[src/rtl/tpu_pkg.sv]
// Shared TPU definitions: weight-loader state encoding and tile geometry.
package tpu_pkg;

  localparam int TILE_BYTES = 9;
  localparam int NUM_COLS   = 3;

  typedef enum logic [2:0] {
    IDLE    = 3'd0,
    REQ     = 3'd1,
    WAIT    = 3'd2,
    PUSH_LO = 3'd3,
    PUSH_HI = 3'd4,
    DONE    = 3'd5
  } wload_state_t;

  // Byte count of a load: tiles * bytes-per-tile, kept to 12 bits.
  function automatic logic [11:0] load_bytes(input logic [11:0] tiles);
    return tiles * 12'(TILE_BYTES);
  endfunction

endpackage

[src/rtl/col_rr_pointer.sv]
// Mod-3 round-robin column pointer with advance enable and one-hot decode.
module col_rr_pointer (
  input  logic       clk,
  input  logic       rst,
  input  logic       clear,
  input  logic       advance,
  output logic [2:0] onehot
);
  import tpu_pkg::*;

  logic [1:0] ptr_r;

  // Pointer register: cleared at load start, steps 0->1->2->0 on each push.
  always_ff @(posedge clk or posedge rst) begin
    if (rst) begin
      ptr_r <= 2'd0;
    end else if (clear) begin
      ptr_r <= 2'd0;
    end else if (advance) begin
      if (ptr_r == 2'(NUM_COLS - 1)) begin
        ptr_r <= 2'd0;
      end else begin
        ptr_r <= ptr_r + 2'd1;
      end
    end else begin
      ptr_r <= ptr_r;
    end
  end

  // One-hot decode of the current column.
  always_comb begin
    onehot = 3'b000;
    case (ptr_r)
      2'd0:    onehot = 3'b001;
      2'd1:    onehot = 3'b010;
      2'd2:    onehot = 3'b100;
      default: onehot = 3'b000;
    endcase
  end

endmodule

[src/rtl/weight_dma_loader.sv]
// Weight DMA loader: fetches 16-bit words from weight DRAM and pushes the
// bytes round-robin into the three columns of the weight FIFO.
module weight_dma_loader #(
  parameter int ADDR_W      = 24,
  parameter int TILE_BYTES  = 9,
  parameter int MAX_TILES_W = 8
) (
  input  logic                   clk,
  input  logic                   rst,
  input  logic                   start,
  input  logic [ADDR_W-1:0]      base_addr,
  input  logic [MAX_TILES_W-1:0] num_tiles,
  output logic                   mem_req,
  output logic [ADDR_W-1:0]      mem_addr,
  input  logic                   mem_gnt,
  input  logic                   mem_rvalid,
  input  logic [15:0]            mem_rdata,
  input  logic                   fifo_full,
  output logic                   push_col0,
  output logic                   push_col1,
  output logic                   push_col2,
  output logic [7:0]             push_data,
  output logic                   busy,
  output logic                   done,
  output logic [11:0]            bytes_pushed
);
  import tpu_pkg::*;

  wload_state_t      state_r;
  logic [ADDR_W-1:0] addr_r;
  logic [11:0]       total_r;
  logic [15:0]       word_r;
  logic [2:0]        col_onehot_s;
  logic              push_fire_s;
  logic              last_byte_s;
  logic              col_clear_s;
  logic [11:0]       total_s;

  assign mem_addr = addr_r;

  // Push decode, last-byte detect and load length for a new start.
  always_comb begin
    push_fire_s = 1'b0;
    col_clear_s = 1'b0;
    last_byte_s = ((bytes_pushed + 12'd1) == total_r);
    total_s     = load_bytes(12'(num_tiles));
    if ((state_r == PUSH_LO || state_r == PUSH_HI) && !fifo_full) begin
      push_fire_s = 1'b1;
    end else begin
      push_fire_s = 1'b0;
    end
    if (state_r == IDLE && start && (num_tiles != '0)) begin
      col_clear_s = 1'b1;
    end else begin
      col_clear_s = 1'b0;
    end
  end

  col_rr_pointer u_col_ptr (
    .clk     (clk),
    .rst     (rst),
    .clear   (col_clear_s),
    .advance (push_fire_s),
    .onehot  (col_onehot_s)
  );

  // Loader FSM with registered request, push, busy and done outputs.
  always_ff @(posedge clk or posedge rst) begin
    if (rst) begin
      state_r      <= IDLE;
      addr_r       <= '0;
      total_r      <= 12'd0;
      word_r       <= 16'd0;
      bytes_pushed <= 12'd0;
      mem_req      <= 1'b0;
      push_col0    <= 1'b0;
      push_col1    <= 1'b0;
      push_col2    <= 1'b0;
      push_data    <= 8'd0;
      busy         <= 1'b0;
      done         <= 1'b0;
    end else begin
      push_col0 <= 1'b0;
      push_col1 <= 1'b0;
      push_col2 <= 1'b0;
      push_data <= 8'd0;
      done      <= 1'b0;
      case (state_r)
        IDLE: begin
          busy <= 1'b0;
          if (start) begin
            if (num_tiles == '0) begin
              state_r <= DONE;
              done    <= 1'b1;
            end else begin
              addr_r       <= base_addr & ~ADDR_W'(1);
              total_r      <= total_s;
              bytes_pushed <= 12'd0;
              mem_req      <= 1'b1;
              busy         <= 1'b1;
              state_r      <= REQ;
            end
          end
        end
        REQ: begin
          if (mem_gnt) begin
            mem_req <= 1'b0;
            state_r <= WAIT;
          end
        end
        WAIT: begin
          if (mem_rvalid) begin
            word_r  <= mem_rdata;
            state_r <= PUSH_LO;
          end
        end
        PUSH_LO, PUSH_HI: begin
          if (push_fire_s) begin
            push_col0    <= col_onehot_s[0];
            push_col1    <= col_onehot_s[1];
            push_col2    <= col_onehot_s[2];
            push_data    <= (state_r == PUSH_LO) ? word_r[7:0] : word_r[15:8];
            bytes_pushed <= bytes_pushed + 12'd1;
            if (last_byte_s) begin
              busy    <= 1'b0;
              done    <= 1'b1;
              state_r <= DONE;
            end else if (state_r == PUSH_LO) begin
              state_r <= PUSH_HI;
            end else begin
              // Odd trailing byte never reaches here: the low half ends the load.
              addr_r  <= addr_r + ADDR_W'(2);
              mem_req <= 1'b1;
              state_r <= REQ;
            end
          end
        end
        DONE: begin
          busy    <= 1'b0;
          state_r <= IDLE;
        end
        default: begin
          mem_req <= 1'b0;
          busy    <= 1'b0;
          state_r <= IDLE;
        end
      endcase
    end
  end

endmodule

[config.mk]
export PLATFORM = asap7
export DESIGN_NAME = weight_dma_loader
export DESIGN_NICKNAME = d
export VERILOG_FILES = /design/src/rtl/tpu_pkg.sv /design/src/rtl/col_rr_pointer.sv /design/src/rtl/weight_dma_loader.sv
export SDC_FILE = /design/constraint.sdc
export NUM_CORES = 1
export LEC_CHECK = 0
export BUFFER_PORTS_ARGS = -buffer_cell BUFx2_ASAP7_75t_R
export CORE_ASPECT_RATIO = 0.5
export CORE_MARGIN = 1
export CORE_UTILIZATION = 35
export CORNER = TC
export DETAILED_ROUTE_END_ITERATION = 7
export GPL_TIMING_DRIVEN = 0
export MAX_ROUTING_LAYER = M5
export PLACE_DENSITY = 0.53
export SYNTH_ARGS = -nofsm -noshare
export SYNTH_HDL_FRONTEND = slang
export SYNTH_SLANG_ARGS = --single-unit
[constraint.sdc]
# times in ps, capacitances in fF
create_clock -name clk -period 883 [get_ports clk]
set_input_delay 176.6 -clock clk [delete_from_list [all_inputs] [get_ports clk]]
set_output_delay 176.6 -clock clk [all_outputs]
set_load 1 [all_outputs]
[asap7_excerpts/config.mk]
# Excerpt of asap7/config.mk
# The design's config.mk overrides what is set with ?=.
export DONT_USE_CELLS          = *x1p*_ASAP7* *xp*_ASAP7*
export DONT_USE_CELLS          += SDF* ICG*
export PLACE_DENSITY ?= 0.60
export MIN_ROUTING_LAYER       ?= M2
export MIN_CLK_ROUTING_LAYER   ?= M4
export MAX_ROUTING_LAYER       ?= M7
[asap7_excerpts/tech.lef]
# Excerpt of asap7/lef/asap7_tech_1x_201209.lef
LAYER M1
  TYPE ROUTING ;
  DIRECTION VERTICAL ;
  PITCH 0.036 ;
  WIDTH 0.018 ;
END M1
LAYER M2
  TYPE ROUTING ;
  DIRECTION HORIZONTAL ;
  WIDTH 0.018 ;
  PITCH 0.045 0.036 ;
END M2
LAYER M3
  TYPE ROUTING ;
  DIRECTION VERTICAL ;
  PITCH 0.036 ;
  WIDTH 0.018 ;
END M3
LAYER M4
  TYPE ROUTING ;
  DIRECTION HORIZONTAL ;
  PITCH 0.048 ;
  WIDTH 0.024 ;
END M4
LAYER M5
  TYPE ROUTING ;
  DIRECTION VERTICAL ;
  PITCH 0.048 ;
  WIDTH 0.024 ;
END M5
LAYER M6
  TYPE ROUTING ;
  DIRECTION HORIZONTAL ;
  PITCH 0.064 ;
  WIDTH 0.032 ;
END M6
LAYER M7
  TYPE ROUTING ;
  DIRECTION VERTICAL ;
  PITCH 0.064 ;
  WIDTH 0.032 ;
  TYPE ROUTING ;
  DIRECTION VERTICAL ;
END M7
# Excerpt of asap7/lef/asap7sc7p5t_28_R_1x_220121a.lef
SITE asap7sc7p5t
  CLASS CORE ;
  SIZE 0.054 BY 0.270 ;
END asap7sc7p5t
[asap7_excerpts/setRC.tcl]
# Excerpt of asap7/setRC.tcl
# kohm/um and fF/um, for estimates until the routed wires are extracted.
set_layer_rc -layer M2 -resistance 4.62311E-02 -capacitance 1.84542E-01
set_layer_rc -layer M3 -resistance 3.63251E-02 -capacitance 1.53955E-01
set_layer_rc -layer M4 -resistance 2.03083E-02 -capacitance 1.89434E-01
set_layer_rc -layer M5 -resistance 1.93005E-02 -capacitance 1.71593E-01
set_layer_rc -layer M6 -resistance 1.18619E-02 -capacitance 1.76146E-01
set_layer_rc -layer M7 -resistance 1.25311E-02 -capacitance 1.47030E-01
set_wire_rc -signal -resistance 3.23151E-02 -capacitance 1.73323E-01
set_wire_rc -clock -resistance 5.13971E-02 -capacitance 1.44549E-01
[asap7_excerpts/cells.lib]
/* Parts of the Liberty data used for synthesis and timing (excerpt, values as in the source). It
   holds, for a selection of cell families, the type with the most instances after synthesis of run
   1. It also covers part of the worst setup path after layout of run 1. Some of that path's arcs
   have their delay table, with only the index points near the path's slews and loads. Of an arc's
   conditions, only those that set its delay on the path are kept. Further tables are examples, with
   their first few index points only. Units and nominal conditions, the same in each file, are given
   once. Other cells, attributes and tables are omitted. */
/* asap7/lib/NLDM/asap7sc7p5t_INVBUF_RVT_TT_nldm_220122.lib.gz */
library (asap7sc7p5t_INVBUF_RVT_TT_nldm_211120) {
  delay_model : table_lookup;
  capacitive_load_unit (1,ff);
  leakage_power_unit : "1pW";
  time_unit : "1ps";
  voltage_unit : "1V";
  input_threshold_pct_fall : 50;
  input_threshold_pct_rise : 50;
  nom_temperature : 25;
  nom_voltage : 0.7;
  output_threshold_pct_fall : 50;
  output_threshold_pct_rise : 50;
  slew_lower_threshold_pct_fall : 10;
  slew_lower_threshold_pct_rise : 10;
  slew_upper_threshold_pct_fall : 90;
  slew_upper_threshold_pct_rise : 90;
  operating_conditions (PVT_0P7V_25C) {
    process : 1;
    temperature : 25;
    voltage : 0.7;
  }
  lu_table_template (delay_template_7x7_x1) {
    variable_1 : input_net_transition;
    variable_2 : total_output_net_capacitance;
  }
  cell (BUFx12f_ASAP7_75t_R) {
    area : 0.26244;
    pin (Y) {
      direction : output;
      function : "A";
      timing () {
        related_pin : "A";
        timing_sense : positive_unate;
        timing_type : combinational;
        cell_fall (delay_template_7x7_x1) {
          index_1 ("10, 20");
          index_2 ("5.76, 11.52");
          values ( \
            "18.1214, 20.4883", \
            "21.6225, 23.9807" \
          );
        }
      }
    }
    pin (A) {
      direction : input;
      capacitance : 2.34288;
    }
  }
  cell (INVx1_ASAP7_75t_R) {
    area : 0.04374;
    leakage_power () {
      value : 51.1588;
    }
    pin (Y) {
      direction : output;
      function : "!A";
    }
    pin (A) {
      direction : input;
      capacitance : 0.619928;
    }
  }
}
/* asap7/lib/NLDM/asap7sc7p5t_OA_RVT_TT_nldm_211120.lib.gz */
library (asap7sc7p5t_OA_RVT_TT_nldm_211120) {
  lu_table_template (delay_template_7x7_x1) {
    variable_1 : input_net_transition;
    variable_2 : total_output_net_capacitance;
  }
  power_lut_template (power_template_7x7_x1) {
    variable_1 : input_transition_time;
    variable_2 : total_output_net_capacitance;
  }
  cell (OA211x2_ASAP7_75t_R) {
    area : 0.11664;
    pin (Y) {
      direction : output;
      function : "(A1 * B * C) + (A2 * B * C)";
      timing () {
        related_pin : "C";
        timing_sense : positive_unate;
        timing_type : combinational;
        when : "(A1 * A2 * B)";
        cell_fall (delay_template_7x7_x1) {
          index_1 ("10, 20");
          index_2 ("1.44, 2.88, 5.76");
          values ( \
            "38.6479, 42.7264, 49.1665", \
            "42.104, 46.1781, 52.5883" \
          );
        }
      }
    }
    pin (A1) {
      direction : input;
      capacitance : 0.488092;
    }
    pin (A2) {
      direction : input;
      capacitance : 0.516908;
    }
    pin (B) {
      direction : input;
      capacitance : 0.393812;
    }
    pin (C) {
      direction : input;
      capacitance : 0.404454;
    }
  }
  cell (OA21x2_ASAP7_75t_R) {
    area : 0.10206;
    leakage_power () {
      value : 177.822;
    }
    pin (Y) {
      direction : output;
      function : "(A1 * B) + (A2 * B)";
      internal_power () {
        related_pin : "B";
        when : "(!A1 * A2)";
        rise_power (power_template_7x7_x1) {
          index_1 ("5, 10, 20");
          index_2 ("1.44, 2.88, 5.76");
          values ( \
            "0.171632, 0.179926, 0.188341", \
            "0.167973, 0.176017, 0.184647", \
            "0.163838, 0.167562, 0.176935" \
          );
        }
      }
    }
    pin (A1) {
      direction : input;
      capacitance : 0.554684;
    }
    pin (A2) {
      direction : input;
      capacitance : 0.584891;
    }
    pin (B) {
      direction : input;
      capacitance : 0.572654;
    }
  }
}
/* asap7/lib/NLDM/asap7sc7p5t_SEQ_RVT_TT_nldm_220123.lib */
library (asap7sc7p5t_SEQ_RVT_TT_nldm_220123) {
  lu_table_template (delay_template_7x7) {
    variable_1 : input_net_transition;
    variable_2 : total_output_net_capacitance;
  }
  power_lut_template (passive_power_template_7x1) {
    variable_1 : input_transition_time;
  }
  cell (DFFASRHQNx1_ASAP7_75t_R) {
    area : 0.37908;
    leakage_power () {
      value : 288.555;
    }
    pin (QN) {
      direction : output;
      function : "IQN";
      timing () {
        related_pin : "CLK";
        timing_sense : non_unate;
        timing_type : rising_edge;
        cell_fall (delay_template_7x7) {
          index_1 ("20, 40, 80");
          index_2 ("5.76, 11.52");
          values ( \
            "85.7377, 107.359", \
            "91.4094, 113.046", \
            "99.6339, 121.274" \
          );
        }
      }
    }
    pin (CLK) {
      direction : input;
      capacitance : 0.462899;
      internal_power () {
        when : "(!D * !RESETN * !SETN * !QN)";
        rise_power (passive_power_template_7x1) {
          index_1 ("5, 10");
          values ( \
            "0.267014, 0.264108" \
          );
        }
      }
    }
    pin (D) {
      direction : input;
      capacitance : 0.561679;
    }
    pin (RESETN) {
      direction : input;
      capacitance : 0.73979;
    }
    pin (SETN) {
      direction : input;
      capacitance : 1.07945;
    }
    ff (IQN,IQNN) {
      clear : "!SETN";
      clocked_on : "CLK";
      next_state : "!D";
      preset : "!RESETN";
    }
  }
}
/* asap7/lib/NLDM/asap7sc7p5t_SIMPLE_RVT_TT_nldm_211120.lib.gz */
library (asap7sc7p5t_SIMPLE_RVT_TT_nldm_211120) {
  lu_table_template (delay_template_7x7_x1) {
    variable_1 : input_net_transition;
    variable_2 : total_output_net_capacitance;
  }
  cell (OR4x1_ASAP7_75t_R) {
    area : 0.10206;
    pin (Y) {
      direction : output;
      function : "(A) + (B) + (C) + (D)";
      timing () {
        related_pin : "D";
        timing_sense : positive_unate;
        timing_type : combinational;
        cell_fall (delay_template_7x7_x1) {
          index_1 ("5, 10, 20, 40, 80, 160");
          index_2 ("0.72, 1.44, 2.88, 5.76");
          values ( \
            "36.674, 40.7448, 47.3437, 58.3922", \
            "37.6846, 41.7428, 48.3407, 59.393", \
            "39.549, 43.6281, 50.2253, 61.2706", \
            "42.9612, 47.0284, 53.5922, 64.6341", \
            "47.8582, 52.0525, 58.8766, 70.0989", \
            "54.7942, 59.236, 66.3184, 77.8726" \
          );
        }
      }
    }
    pin (A) {
      direction : input;
      capacitance : 0.596175;
    }
    pin (B) {
      direction : input;
      capacitance : 0.551855;
    }
    pin (C) {
      direction : input;
      capacitance : 0.547777;
    }
    pin (D) {
      direction : input;
      capacitance : 0.567232;
    }
  }
}
The excerpt's cells in the synthesized netlist of run 1 --
Instances and area:
- DFFASRHQNx1 | number 82, area of all instances 31.085 um^2
- INVx1 | number 82, area of all instances 3.587 um^2
- OA21x2 | number 46, area of all instances 4.695 um^2
- OR4x1 | number 16, area of all instances 1.633 um^2
- OA211x2 | number 15, area of all instances 1.750 um^2
- BUFx12f | number 1, area of all instances 0.262 um^2
- types not in the excerpt (34) | number 315, area of all instances 33.126 um^2
- total | number 557, area of all instances 76.137 um^2

Worst setup path after layout of run 1, arc by arc --
With extracted wires. A load is pins plus wire; the timer also models wire resistance, so a delay can differ from the table's value at that load.
Start of the path: path kind register to register, clock arrival at the launching flip-flop 67.1 ps
Arc by arc:
- DFFASRHQNx1 | arc CLK->QN, transitions rise->fall, wire delay to the input 0.0 ps, input slew 29.8 ps, fanout 6, output load 5.94 fF, cell delay 88.7 ps, output arrival 155.9 ps
- OR4x1 | arc D->Y, transitions fall->fall, wire delay to the input 1.3 ps, input slew 59.5 ps, fanout 1, output load 1.32 fF, cell delay 48.8 ps, output arrival 205.9 ps
- BUFx6f | arc A->Y, transitions fall->fall, wire delay to the input 0.1 ps, input slew 19.1 ps, fanout 10, output load 8.94 fF, cell delay 24.6 ps, output arrival 230.6 ps
- OR4x1 | arc D->Y, transitions fall->fall, wire delay to the input 1.0 ps, input slew 16.5 ps, fanout 3, output load 3.41 fF, cell delay 51.5 ps, output arrival 283.1 ps
- XNOR2x1 | arc A->Y, transitions fall->fall, wire delay to the input 0.2 ps, input slew 33.8 ps, fanout 2, output load 1.26 fF, cell delay 28.0 ps, output arrival 311.3 ps
- OR5x1 | arc D->Y, transitions fall->fall, wire delay to the input 0.2 ps, input slew 16.2 ps, fanout 2, output load 1.49 fF, cell delay 51.8 ps, output arrival 363.3 ps
- OR5x1 | arc E->Y, transitions fall->fall, wire delay to the input 0.1 ps, input slew 22.1 ps, fanout 1, output load 2.00 fF, cell delay 56.0 ps, output arrival 419.5 ps
- BUFx6f | arc A->Y, transitions fall->fall, wire delay to the input 0.3 ps, input slew 26.2 ps, fanout 7, output load 8.69 fF, cell delay 26.8 ps, output arrival 446.6 ps
- BUFx12f | arc A->Y, transitions fall->fall, wire delay to the input 0.8 ps, input slew 16.2 ps, fanout 10, output load 10.26 fF, cell delay 21.7 ps, output arrival 469.0 ps
- OA211x2 | arc C->Y, transitions fall->fall, wire delay to the input 1.2 ps, input slew 12.8 ps, fanout 1, output load 1.30 fF, cell delay 39.2 ps, output arrival 509.4 ps
- OAI22x1 | arc A2->Y, transitions fall->rise, wire delay to the input 0.1 ps, input slew 14.8 ps, fanout 1, output load 0.73 fF, cell delay 13.2 ps, output arrival 522.6 ps
End of the path: arrival 522.7 ps, data required time 930.2 ps, slack 407.5 ps

==> results of run 1 <==
stage by stage:
stage / instance area, um2 / std cells / setup slack, ps / hold WS, ps
floorplan: 79.7 / 638 / 436 / 58.6
global placement: 89.2 / 814 / 378 / 61.3
detailed placement: 89.7 / 815 / 378 / 63.0
CTS: 91.7 / 831 / 406 / 61.5
global route: 91.7 / 831 / 395 / 63.1
finish: 91.7 / 831 / 408 / 60.5
cell families after synthesis:
group	Yosys count	share of synthesized area
adder cells (fa/ha/maj)	4	0.0107
other	2	0.00115
AND/OR/NAND/NOR	163	0.200
flip-flops	82	0.408
buffers and inverters	115	0.0848
AO/OA/AOI/OAI	166	0.242
XOR/XNOR	25	0.0529
worst max-delay path by stage:
stage                               endpoint  cells after the start
floorplan           mem_addr[15]$_DFFE_PP0P_                      7
global placement    mem_addr[17]$_DFFE_PP0P_                      8
detailed placement   mem_addr[1]$_DFFE_PP0P_                      8
CTS                  mem_addr[1]$_DFFE_PP0P_                     10
global route         mem_addr[1]$_DFFE_PP0P_                     10
finish              mem_addr[15]$_DFFE_PP0P_                     10
registers in the layout, indices dropped and copies added (netlist names):
| register | count |
|---|---|
| busy | 1 |
| bytes_pushed | 12 |
| done | 1 |
| mem_addr | 23 |
| mem_req | 1 |
| push_col0 | 1 |
| push_col1 | 1 |
| push_col2 | 1 |
| push_data | 8 |
| state_r | 3 |
| total_r | 12 |
| u_col_ptr.ptr_r | 2 |
| word_r | 16 |
critical path: cells and delay by family (launching register included):
kind,cells,cell delay (ps)
AOI/OAI and AO/OA,2,52
DFF,1,89
buffers and inverters,3,73
xor gates and xnor gates,1,28
and+or+nand+nor,4,208
routing by layer:
layer  global-route usage  part of all wire
M7                      -                 0
M6                      -                 0
M5                 0.0218             0.042
M4                 0.0231             0.057
M3                  0.153              0.47
M2                  0.182              0.43
final cells by class:
type	instances	area, um2	share of cell area
Buffer	33	2.87	0.0313
Clock buffer	9	0.919	0.0100
Clock inverter	7	1.17	0.0127
Inverter	82	3.62	0.0394
Multi-Input combinational cell	358	38.5	0.420
Sequential cell	82	31.1	0.339
Tap cell	76	2.22	0.0242
Tie cell	83	3.63	0.0396
Timing Repair Buffer	101	7.73	0.0842
power by group through the flow:
stage | clock network [uW] | registers, uW | logic, uW
2_1_floorplan | 0 | 208 | 262
3_3_place_gp | 0 | 214 | 321
3_5_place_dp | 0 | 214 | 323
4_1_cts | 71.7 | 211 | 325
5_1_grt | 75.2 | 214 | 341
6_report | 69.9 | 210 | 323
cells in the final DEF (no fill, tap or decap), drive strengths merged, types with 2 or more instances in the layout:
cell and instances:
AO21 38, INV 87, OAI21 8, NAND2 47, AO22 8, OR5 9
AOI21 24, DFFASRHQN 82, OA21 46, XNOR2 14, OAI22 11, NOR2 22
OR2 9, FA 4, AOI22 3, AND4 2, AO32 7, CKINVDC 2
OR3 14, TIEHI 82, OA211 15, NOR3 3, OR4 16, AND2 15
AOI211 3, BUF 143, AND3 24, XOR2 11
==> out/results.ini, run 1 <==
[outcome]
status=completed

[sta]
slew_headroom=0.577
tightest_slew_ps=135
finalClockSkew_ps=5.41
clock.fmax_mhz=2100
hold_viol=0
tns_ps=0
period_share=0.538
fin_crit_ps=475
rsz0062_at_grt=false
setup_viol=0
maxSlewViolCount=0

[finish]
fillers=1183
diodes=0
syn2layout_area_growth_pct=20.5
nets=808
drive_gt1_frac=0.348
utilization=0.430

[grt]
grt_pass1_wl_mm=2.78
grt_pass1_vias=5491
grt.total_usage=0.101
grt_max_degree=44
overflow=0

[detailed_routing]
wl_per_cell_um=2.12
route.m3.wl_um=823
wl_m2_um=758
drt_wl_total_mm=1.76
viasPerCell=6.83
vias=5674
drc=0
dr.pass1.iters=4
dr_wl_m4_um=101
drtIter0Drc=75
drt.antenna.violating_nets=0

[setup_path]
r2r.worst_path.cells=10
startpoint_type=flop
critPathKind=flop to flop
r2r_end=mem_addr[15]$_DFFE_PP0P_
worst_ep_arrival_time_ps=523
end_kind=flop
crit_path_cell_trace=OR4x1 -> BUFx6f -> OR4x1 -> XNOR2x1 -> OR5x1 -> OR5x1 -> BUFx6f -> BUFx12f -> OA211x2 -> OAI22x1
rrSetupSlack_ps=408
crit_required_ps=930
crit_slowest_cell=DFFASRHQNx1
reg2reg_from=bytes_pushed[3]$_DFFE_PP0P_
worst_path_largest_cell_delay_ps=89
startpoint=bytes_pushed[3]$_DFFE_PP0P_
crit_fanout=10

[synthesis]
synthesis.area_um2=76.1
syn_inst=557
ys_seq_area_frac=0.408
async_reset_ff_frac=1.00
yosys.area.top_type=DFFASRHQNx1
ys.flop_type=DFFASRHQNx1
synth_seq_cells=82
syn_area_per_cell_um2=0.137
synth_cell_types=40
synth_warnings=1
synthTopCellsByCount=82 x DFFASRHQNx1, 82 x INVx1, 46 x NAND2x1, 46 x OA21x2, 38 x AO21x1
synth_top_area_frac=0.408
synth_area_leaders=DFFASRHQNx1 41%, OA21x2 6.2%, NAND2x1 5.3%

[power_and_ir_drop]
intPower_uw=349
p_total_uw=603
p_leak_uw=0.0641
p_comb_frac=0.535
p_sw_uw=254
clkPwrFrac=0.116
powerDensity_nw_per_um2=6570
switching_share=0.421
seq_power_share=0.349
ir_worst_vdd_uv=2070

[floorplanning]
io_pins=104
die_w_um=22.9
dieArea_um2=284
row_count=38
core_area_um2=213
initial_core_util=0.357
die_y_um=12.4

[min_path]
holdCritStartpoint=bytes_pushed[11]$_DFFE_PP0P_
hp-class=flop to flop
min_to=bytes_pushed[11]$_DFFE_PP0P_
worstHoldPathCells=1

[placed_design]
gp_congestion=0.572
place_hpwl_mm=1.33
port_buffers=100

[clock_tree]
path_clk_slew_ps=30
clock_sinks=82
cts-root-buf=BUFx4
numCtsBuffers=9
insertion_delay_ps=68
cts_tree=done
postCtsResizedCells=0
ctsHoldBuffers=0
cts_setup_buffers=0
cts_buffer_depth=2
htreeDepth=3

[run]
max_cap_viol_count=0

No activity file was read; power rests on OpenSTA's default activity.
==> run 2: changes to the inputs <==
--- a/config.mk
+++ b/config.mk
@@ -5,6 +5,7 @@
 export SDC_FILE = /design/constraint.sdc
 export NUM_CORES = 1
 export LEC_CHECK = 0
+export ABC_AREA = 1
 export BUFFER_PORTS_ARGS = -buffer_cell BUFx2_ASAP7_75t_R
 export CORE_ASPECT_RATIO = 0.5
 export CORE_MARGIN = 1
@@ -13,7 +14,7 @@
 export DETAILED_ROUTE_END_ITERATION = 7
 export GPL_TIMING_DRIVEN = 0
 export MAX_ROUTING_LAYER = M5
-export PLACE_DENSITY = 0.53
+export PLACE_DENSITY = 0.54
 export SYNTH_ARGS = -nofsm -noshare
 export SYNTH_HDL_FRONTEND = slang
 export SYNTH_SLANG_ARGS = --single-unit
==> constraint.sdc (replaced) <==
# times in ps, capacitances in fF
create_clock -name clk -period 380 [get_ports clk]
set_input_delay 76 -clock clk [delete_from_list [all_inputs] [get_ports clk]]
set_output_delay 76 -clock clk [all_outputs]
set_load 1 [all_outputs]
==> out/results.ini, run 2 <==
[synthesis]
yosys.area.top_type=DFFASRHQNx1
synth_area_leaders=DFFASRHQNx1 37%, NAND2x1 8.9%, NOR2x1 8.2%
synthesis.area_um2=83.4  ; +9.5%
synthTopCellsByCount=99 x INVx1, 85 x NAND2x1, 82 x DFFASRHQNx1, 78 x NOR2x1, 48 x OAI21x1
yosysMostFrequentCell=INVx1
synth-simple-area-share=0.290  ; +0.0897
synth_xor_area_frac=0.0425  ; -0.0103
synth_comb_area_leader=simple AND/OR/NAND/NOR gates
syn_area_per_cell_um2=0.131  ; -4.1%
synth_cell_types=37  ; -7.5%
synth_top_area_frac=0.373  ; -0.0353
async_reset_ff_frac=1.00  ; unchanged
synth_seq_cells=82  ; unchanged
synth_compound_area_frac=0.204  ; -0.0386
ys.flop_type=DFFASRHQNx1
syn_inst=636  ; +14%
synthAdderAreaFrac=0.00980  ; -0.000929
synth_warnings=1  ; unchanged
ys_seq_area_frac=0.373  ; -0.0353

[floorplanning]
core_area_um2=235  ; +10%
die_y_um=12.9  ; +3.9%
io_pins=104  ; unchanged
row_count=40  ; +5.3%
initial_core_util=0.355  ; -0.00229
dieArea_um2=308  ; +8.3%
die_w_um=23.8  ; +4.2%

[sta]
hold_viol=0  ; unchanged
fin_crit_ps=378  ; -97.5 ps
finalClockSkew_ps=3.92  ; -1.48 ps
maxSlewViolCount=0  ; unchanged
slew_headroom=0.673  ; +0.0961
setup_viol=0  ; unchanged
clock.fmax_mhz=2650  ; +26%
tightest_slew_ps=105  ; -30.8 ps
rsz0062_at_grt=true
period_share=0.995  ; +0.456

[detailed_routing]
vias=6099  ; +7.5%
drtIter0Drc=106  ; +41%
viasPerCell=6.48  ; -5.1%
drc=0  ; unchanged
drt_wl_total_mm=1.87  ; +6.5%
dr.pass1.iters=3  ; -1
drt.antenna.violating_nets=0  ; unchanged
wl_per_cell_um=1.99  ; -5.9%

[power_and_ir_drop]
seq_power_share=0.290  ; -0.059
p_leak_uw=0.0739  ; +15%
powerDensity_nw_per_um2=15800  ; +140%
switching_share=0.445  ; +0.0248
p_sw_uw=724  ; +190%
p_comb_frac=0.587  ; +0.052
ir_worst_vdd_uv=4760  ; +130%
clkPwrFrac=0.123  ; +0.007
intPower_uw=901  ; +160%

[grt]
overflow=0  ; unchanged
grt_max_degree=39  ; -11%
grt_pass1_vias=5779  ; +5.2%
grt.total_usage=0.0998  ; -0.00143
grt_pass1_wl_mm=2.96  ; +6.2%

[clock_tree]
htreeDepth=3  ; unchanged
cts_buffer_depth=2  ; unchanged
cts-root-buf=BUFx8
ctsHoldBuffers=0  ; unchanged
clock_sinks=82  ; unchanged
insertion_delay_ps=56  ; -12 ps
cts_tree=done
numCtsBuffers=9  ; unchanged
path_clk_slew_ps=19  ; -11 ps

[finish]
diodes=0  ; unchanged
final_common_cell=BUFx2
syn2layout_area_growth_pct=23.7
nets=914  ; +13%
fin_cells=941  ; +13%
drive_gt1_frac=0.305  ; -0.0429
final_area_um2=103  ; +12%
utilization=0.439  ; +0.00876
largest_reg_flops=23  ; unchanged
layout_common_cells=115 x BUFx2, 95 x INVx1, 82 x DFFASRHQNx1, 82 x TIEHIx1, 80 x NAND2x1

[min_path]
hp-class=input port to async pin

[setup_path]
startpoint_type=flop
crit_fanout=6  ; -4
critPathKind=flop to flop
r2r.worst_path.cells=13  ; +3
worst_ep_arrival_time_ps=416  ; -107 ps
crit_required_ps=418  ; -512 ps
end_kind=flop

[run]
max_cap_viol_count=0  ; unchanged

[placed_design]
numPlacedInstances=899  ; +10%
port_buffers=100  ; unchanged
gp_congestion=0.622  ; +8.7%
place_hpwl_mm=1.46  ; +10%
dpl_cell_area_um2=97.4  ; +8.7%

[outcome]
status=completed

[run 2: power groups by stage]
stage | Clock (uW) | Combinational [uW] | Sequential (uW)
CTS | 203 | 933 | 472
global placement | 0 | 902 | 484
detailed placement | 0 | 908 | 484
floorplan | 0 | 753 | 471
global route | 211 | 1010 | 479
finish | 199 | 954 | 471
[run 2: cells by family (layout without fill, tap and decap cells)]
group / count (synthesis) / after routing
AOI/OAI and AO/OA: 156 / 156
xor gates and xnor gates: 22 / 22
adders and majority gates: 4 / 4
buffers and inverters: 127 / 271
DFF: 82 / 82
other: 2 / 83
and+or+nand+nor: 243 / 243
[run 2: metal layers]
| metal | part of all wire | track usage | wire, um |
|---|---|---|---|
| M2 | 0.43 | 0.181 | 805 |
| M3 | 0.47 | 0.148 | 875 |
| M4 | 0.061 | 0.0239 | 115 |
| M5 | 0.041 | 0.0221 | 77 |
| M6 | 0 | - | 0 |
| M7 | 0 | - | 0 |
[run 2: layout make-up]
type	instances	area (um2)
timing repair buffer	128	10.6
clock buffer	11	1.82
clock inverter	5	0.656
tie	83	3.63
inverter	104	4.71
sequential	82	31.1
multi-input combinational	425	46.2
tap	80	2.33
buffer	23	2.16
fill	1282	132
[run 2: repair_timing]
action,in CTS,in global routing
pin swaps,7,13
setup endpoints to repair,25,27
setup buffers,11,13
gates resized for setup,5,14
cloned,0,2
[run 2: worst max-delay path, cell delays in order (launching register included)]
cell and delay (ps):
DFFASRHQNx1 77, NOR2x1 30, NAND2x1 28, NOR2x2 28, NAND2x2 22, INVx2 10, OAI21x1 15, INVx1 13
NOR3x1 16, NAND2x1 17, OAI21x1 38, BUFx6f 34, NOR2x2 12, AOI21x1 12
[run 2: through the flow]
stage          TNS [ps]  setup slack (ps)  power (uW)  hold slack (ps)
5_1_grt            -144             -12.6        1700             18.0
3_5_place_dp       -517             -40.5        1390             57.4
4_1_cts               0            0.0986        1610             20.6
6_report              0              2.07        1620             21.5
3_3_place_gp       -657             -40.0        1390             56.9
2_1_floorplan     -1.85            -0.817        1220             54.9
[run 2: path summary, 6_finish.rpt]
kind | startpoint | endpoint | slack (ps)
setup / recovery | bytes_pushed[5]$_DFFE_PP0P_ | mem_addr[23]$_DFFE_PP0P_ | 2
hold / removal | rst | word_r[10]$_DFFE_PP0P_ | 21
setup reg to reg | bytes_pushed[5]$_DFFE_PP0P_ | mem_addr[23]$_DFFE_PP0P_ | 2
hold reg to reg | mem_req$_DFFE_PP0P_ | mem_req$_DFFE_PP0P_ | 57
max in group asynchronous | rst | push_col2$_DFF_PP0_ | 250
min in group clk | mem_rdata[6] | word_r[6]$_DFFE_PP0P_ | 41
==> run 3: changes to the inputs <==
--- a/config.mk
+++ b/config.mk
@@ -14,7 +14,8 @@
 export DETAILED_ROUTE_END_ITERATION = 7
 export GPL_TIMING_DRIVEN = 0
 export MAX_ROUTING_LAYER = M5
-export PLACE_DENSITY = 0.54
+export PLACE_DENSITY = 0.52
+export REMOVE_ABC_BUFFERS = 1
 export SYNTH_ARGS = -nofsm -noshare
 export SYNTH_HDL_FRONTEND = slang
 export SYNTH_SLANG_ARGS = --single-unit
==> constraint.sdc (replaced) <==
# times in ps, capacitances in fF
create_clock -name clk -period 460 [get_ports clk]
set_input_delay 92 -clock clk [delete_from_list [all_inputs] [get_ports clk]]
set_output_delay 92 -clock clk [all_outputs]
set_load 1 [all_outputs]
==> out/results.ini, run 3 (synthesis results as in run 2) <==
[outcome]
status=completed

[sta]
slew_headroom=0.116  ; -0.557
holdWs_ps=42.4  ; +20.9 ps
fin_crit_ps=435  ; +57.6 ps
hold_viol=0  ; unchanged
maxSlewViolCount=0  ; unchanged
setup_viol=0  ; unchanged
finalClockSkew_ps=3.28  ; -0.637 ps
period_share=0.947  ; -0.0478
tightest_slew_ps=283  ; +178 ps
clock.fmax_mhz=2300  ; -13%
tns_ps=0  ; unchanged
rsz0062_at_grt=false

[placed_design]
gp_congestion=0.595  ; -4.3%
port_buffers=101  ; +1.0%
place_hpwl_mm=1.34  ; -8.6%

[finish]
nets=874  ; -4.4%
drive_gt1_frac=0.260  ; -0.0457
layout_common_cells=104 x BUFx2, 97 x INVx1, 84 x NAND2x1
final_common_cell=BUFx2
fillers=1233  ; -3.8%
diodes=0  ; unchanged
syn2layout_area_growth_pct=18.5
largest_reg_flops=23  ; unchanged
utilization=0.420  ; -0.0187
final-seq-area_um2=31.1  ; unchanged
multi_input_area_um2=45.9  ; -0.69%

[detailed_routing]
dr_wl_m4_um=94  ; -18%
dr.pass1.iters=3  ; unchanged
drtIter0Drc=116  ; +9.4%
wl_m2_um=761  ; -5.5%
vias=5826  ; -4.5%
drc=0  ; unchanged
drt_wl_total_mm=1.76  ; -6.0%
drt.antenna.violating_nets=0  ; unchanged
wl_per_cell_um=1.96  ; -1.8%
viasPerCell=6.47  ; -0.12%
route.m3.wl_um=824  ; -5.8%

[power_and_ir_drop]
clkPwrFrac=0.122  ; about the same
intPower_uw=717  ; -20%
p_sw_uw=573  ; -21%
p_comb_frac=0.568  ; -0.019
seq_power_share=0.310  ; +0.020
powerDensity_nw_per_um2=13100  ; -17%
switching_share=0.444  ; -0.00120
ir_worst_vdd_uv=4430  ; -6.8%
p_total_uw=1290  ; -21%
p_leak_uw=0.0661  ; -11%

[min_path]
hp-class=input port to async pin

[setup_path]
crit_required_ps=498  ; +80 ps
crit_fanout=22  ; +16
end_kind=flop
worst_ep_arrival_time_ps=474  ; +58 ps
critPathKind=flop to flop
startpoint_type=flop

[floorplanning]
row_count=40  ; unchanged
initial_core_util=0.355  ; unchanged
core_area_um2=235  ; unchanged
io_pins=104  ; unchanged
dieArea_um2=308  ; unchanged
die_w_um=23.8  ; unchanged
die_y_um=12.9  ; unchanged

[clock_tree]
path_clk_slew_ps=17  ; -2 ps
numCtsBuffers=9  ; unchanged
cts_buffer_depth=2  ; unchanged
cts-root-buf=BUFx8
htreeDepth=3  ; unchanged
clock_sinks=82  ; unchanged
ctsHoldBuffers=0  ; unchanged
cts_tree=done
insertion_delay_ps=55  ; about the same

[grt]
grt_pass1_vias=5540  ; -4.1%
grt_max_degree=42  ; +7.7%
grt.total_usage=0.0927  ; -0.00706
overflow=0  ; unchanged
grt_pass1_wl_mm=2.76  ; -6.7%

[run]
max_cap_viol_count=0  ; unchanged

-- run 3: cell count changes in the layout (fill, tap and decap cells not counted), sizes merged --
cell / previous run / this run
NAND2: 90 / 91
CKINVDC: 1 / 0
INV: 108 / 106
BUF: 162 / 123
-- run 3: worst max-delay path: stages (launching register included) --
cell and delay (ps):
DFFASRHQNx1 74, INVx1 40, NAND3x2 54, NAND2x2 72, INVx2 63, OA21x2 44, OA21x2 28, AND2x2 26
AOI21x1 12
-- run 3: path summary, 6_finish.rpt --
kind                                         start                           end  slack [ps]  cells after the start
min in group clk           mem_addr[9]$_DFFE_PP0P_       mem_addr[9]$_DFFE_PP0P_          58                      1
max in group asynchronous                      rst  bytes_pushed[11]$_DFFE_PP0P_         319                      4
max reg2reg                 state_r[0]$_DFFE_PP0P_        state_r[2]$_DFFE_PP0P_          25                      8
max                         state_r[0]$_DFFE_PP0P_        state_r[2]$_DFFE_PP0P_          25                      8
min reg2reg                mem_addr[9]$_DFFE_PP0P_       mem_addr[9]$_DFFE_PP0P_          58                      1
min                                            rst       mem_addr[7]$_DFFE_PP0P_          42                      2
-- run 3: layout make-up --
| class | instances | area share |
|---|---|---|
| clock buffers | 13 | 0.0199 |
| clock inverters | 2 | 0.00162 |
| inverters | 104 | 0.0474 |
| multi-input cells | 426 | 0.464 |
| flip-flops and latches | 82 | 0.315 |
| well taps | 80 | 0.0236 |
| tie cells | 83 | 0.0368 |
| repair buffers | 110 | 0.0914 |
-- run 3: power groups by stage --
stage	registers, uW	logic [uW]	clock network (uW)
floorplan	394	589	0
global placement	405	709	0
detailed placement	404	722	0
CTS	401	739	162
global route	407	777	168
finish	400	733	157
-- run 3: metal layers --
layer	global-route usage	up-vias	share of wire
M7	-	-	0
M6	-	0	0
M5	0.0220	0	0.045
M4	0.0205	92	0.053
M3	0.139	235	0.47
M2	0.167	3204	0.43
M1	-	2295	-
-- run 3: timing repair --
| action | in CTS | in global routing |
|---|---|---|
| setup endpoints to repair | 54 | 6 |
| gates resized for setup | 4 | 1 |
| cloned | 1 | 0 |
| setup buffers | 5 | 0 |
| pin swaps | 3 | 1 |
-- run 3: stage by stage --
stage	instances	area [um2]	worst slack, ps
floorplan	694	84.8	-98.3
global placement	875	94.5	-222
detailed placement	879	95.7	-222
CTS	900	98.7	18.6
global route	900	98.8	0.664
finish	900	98.8	24.5
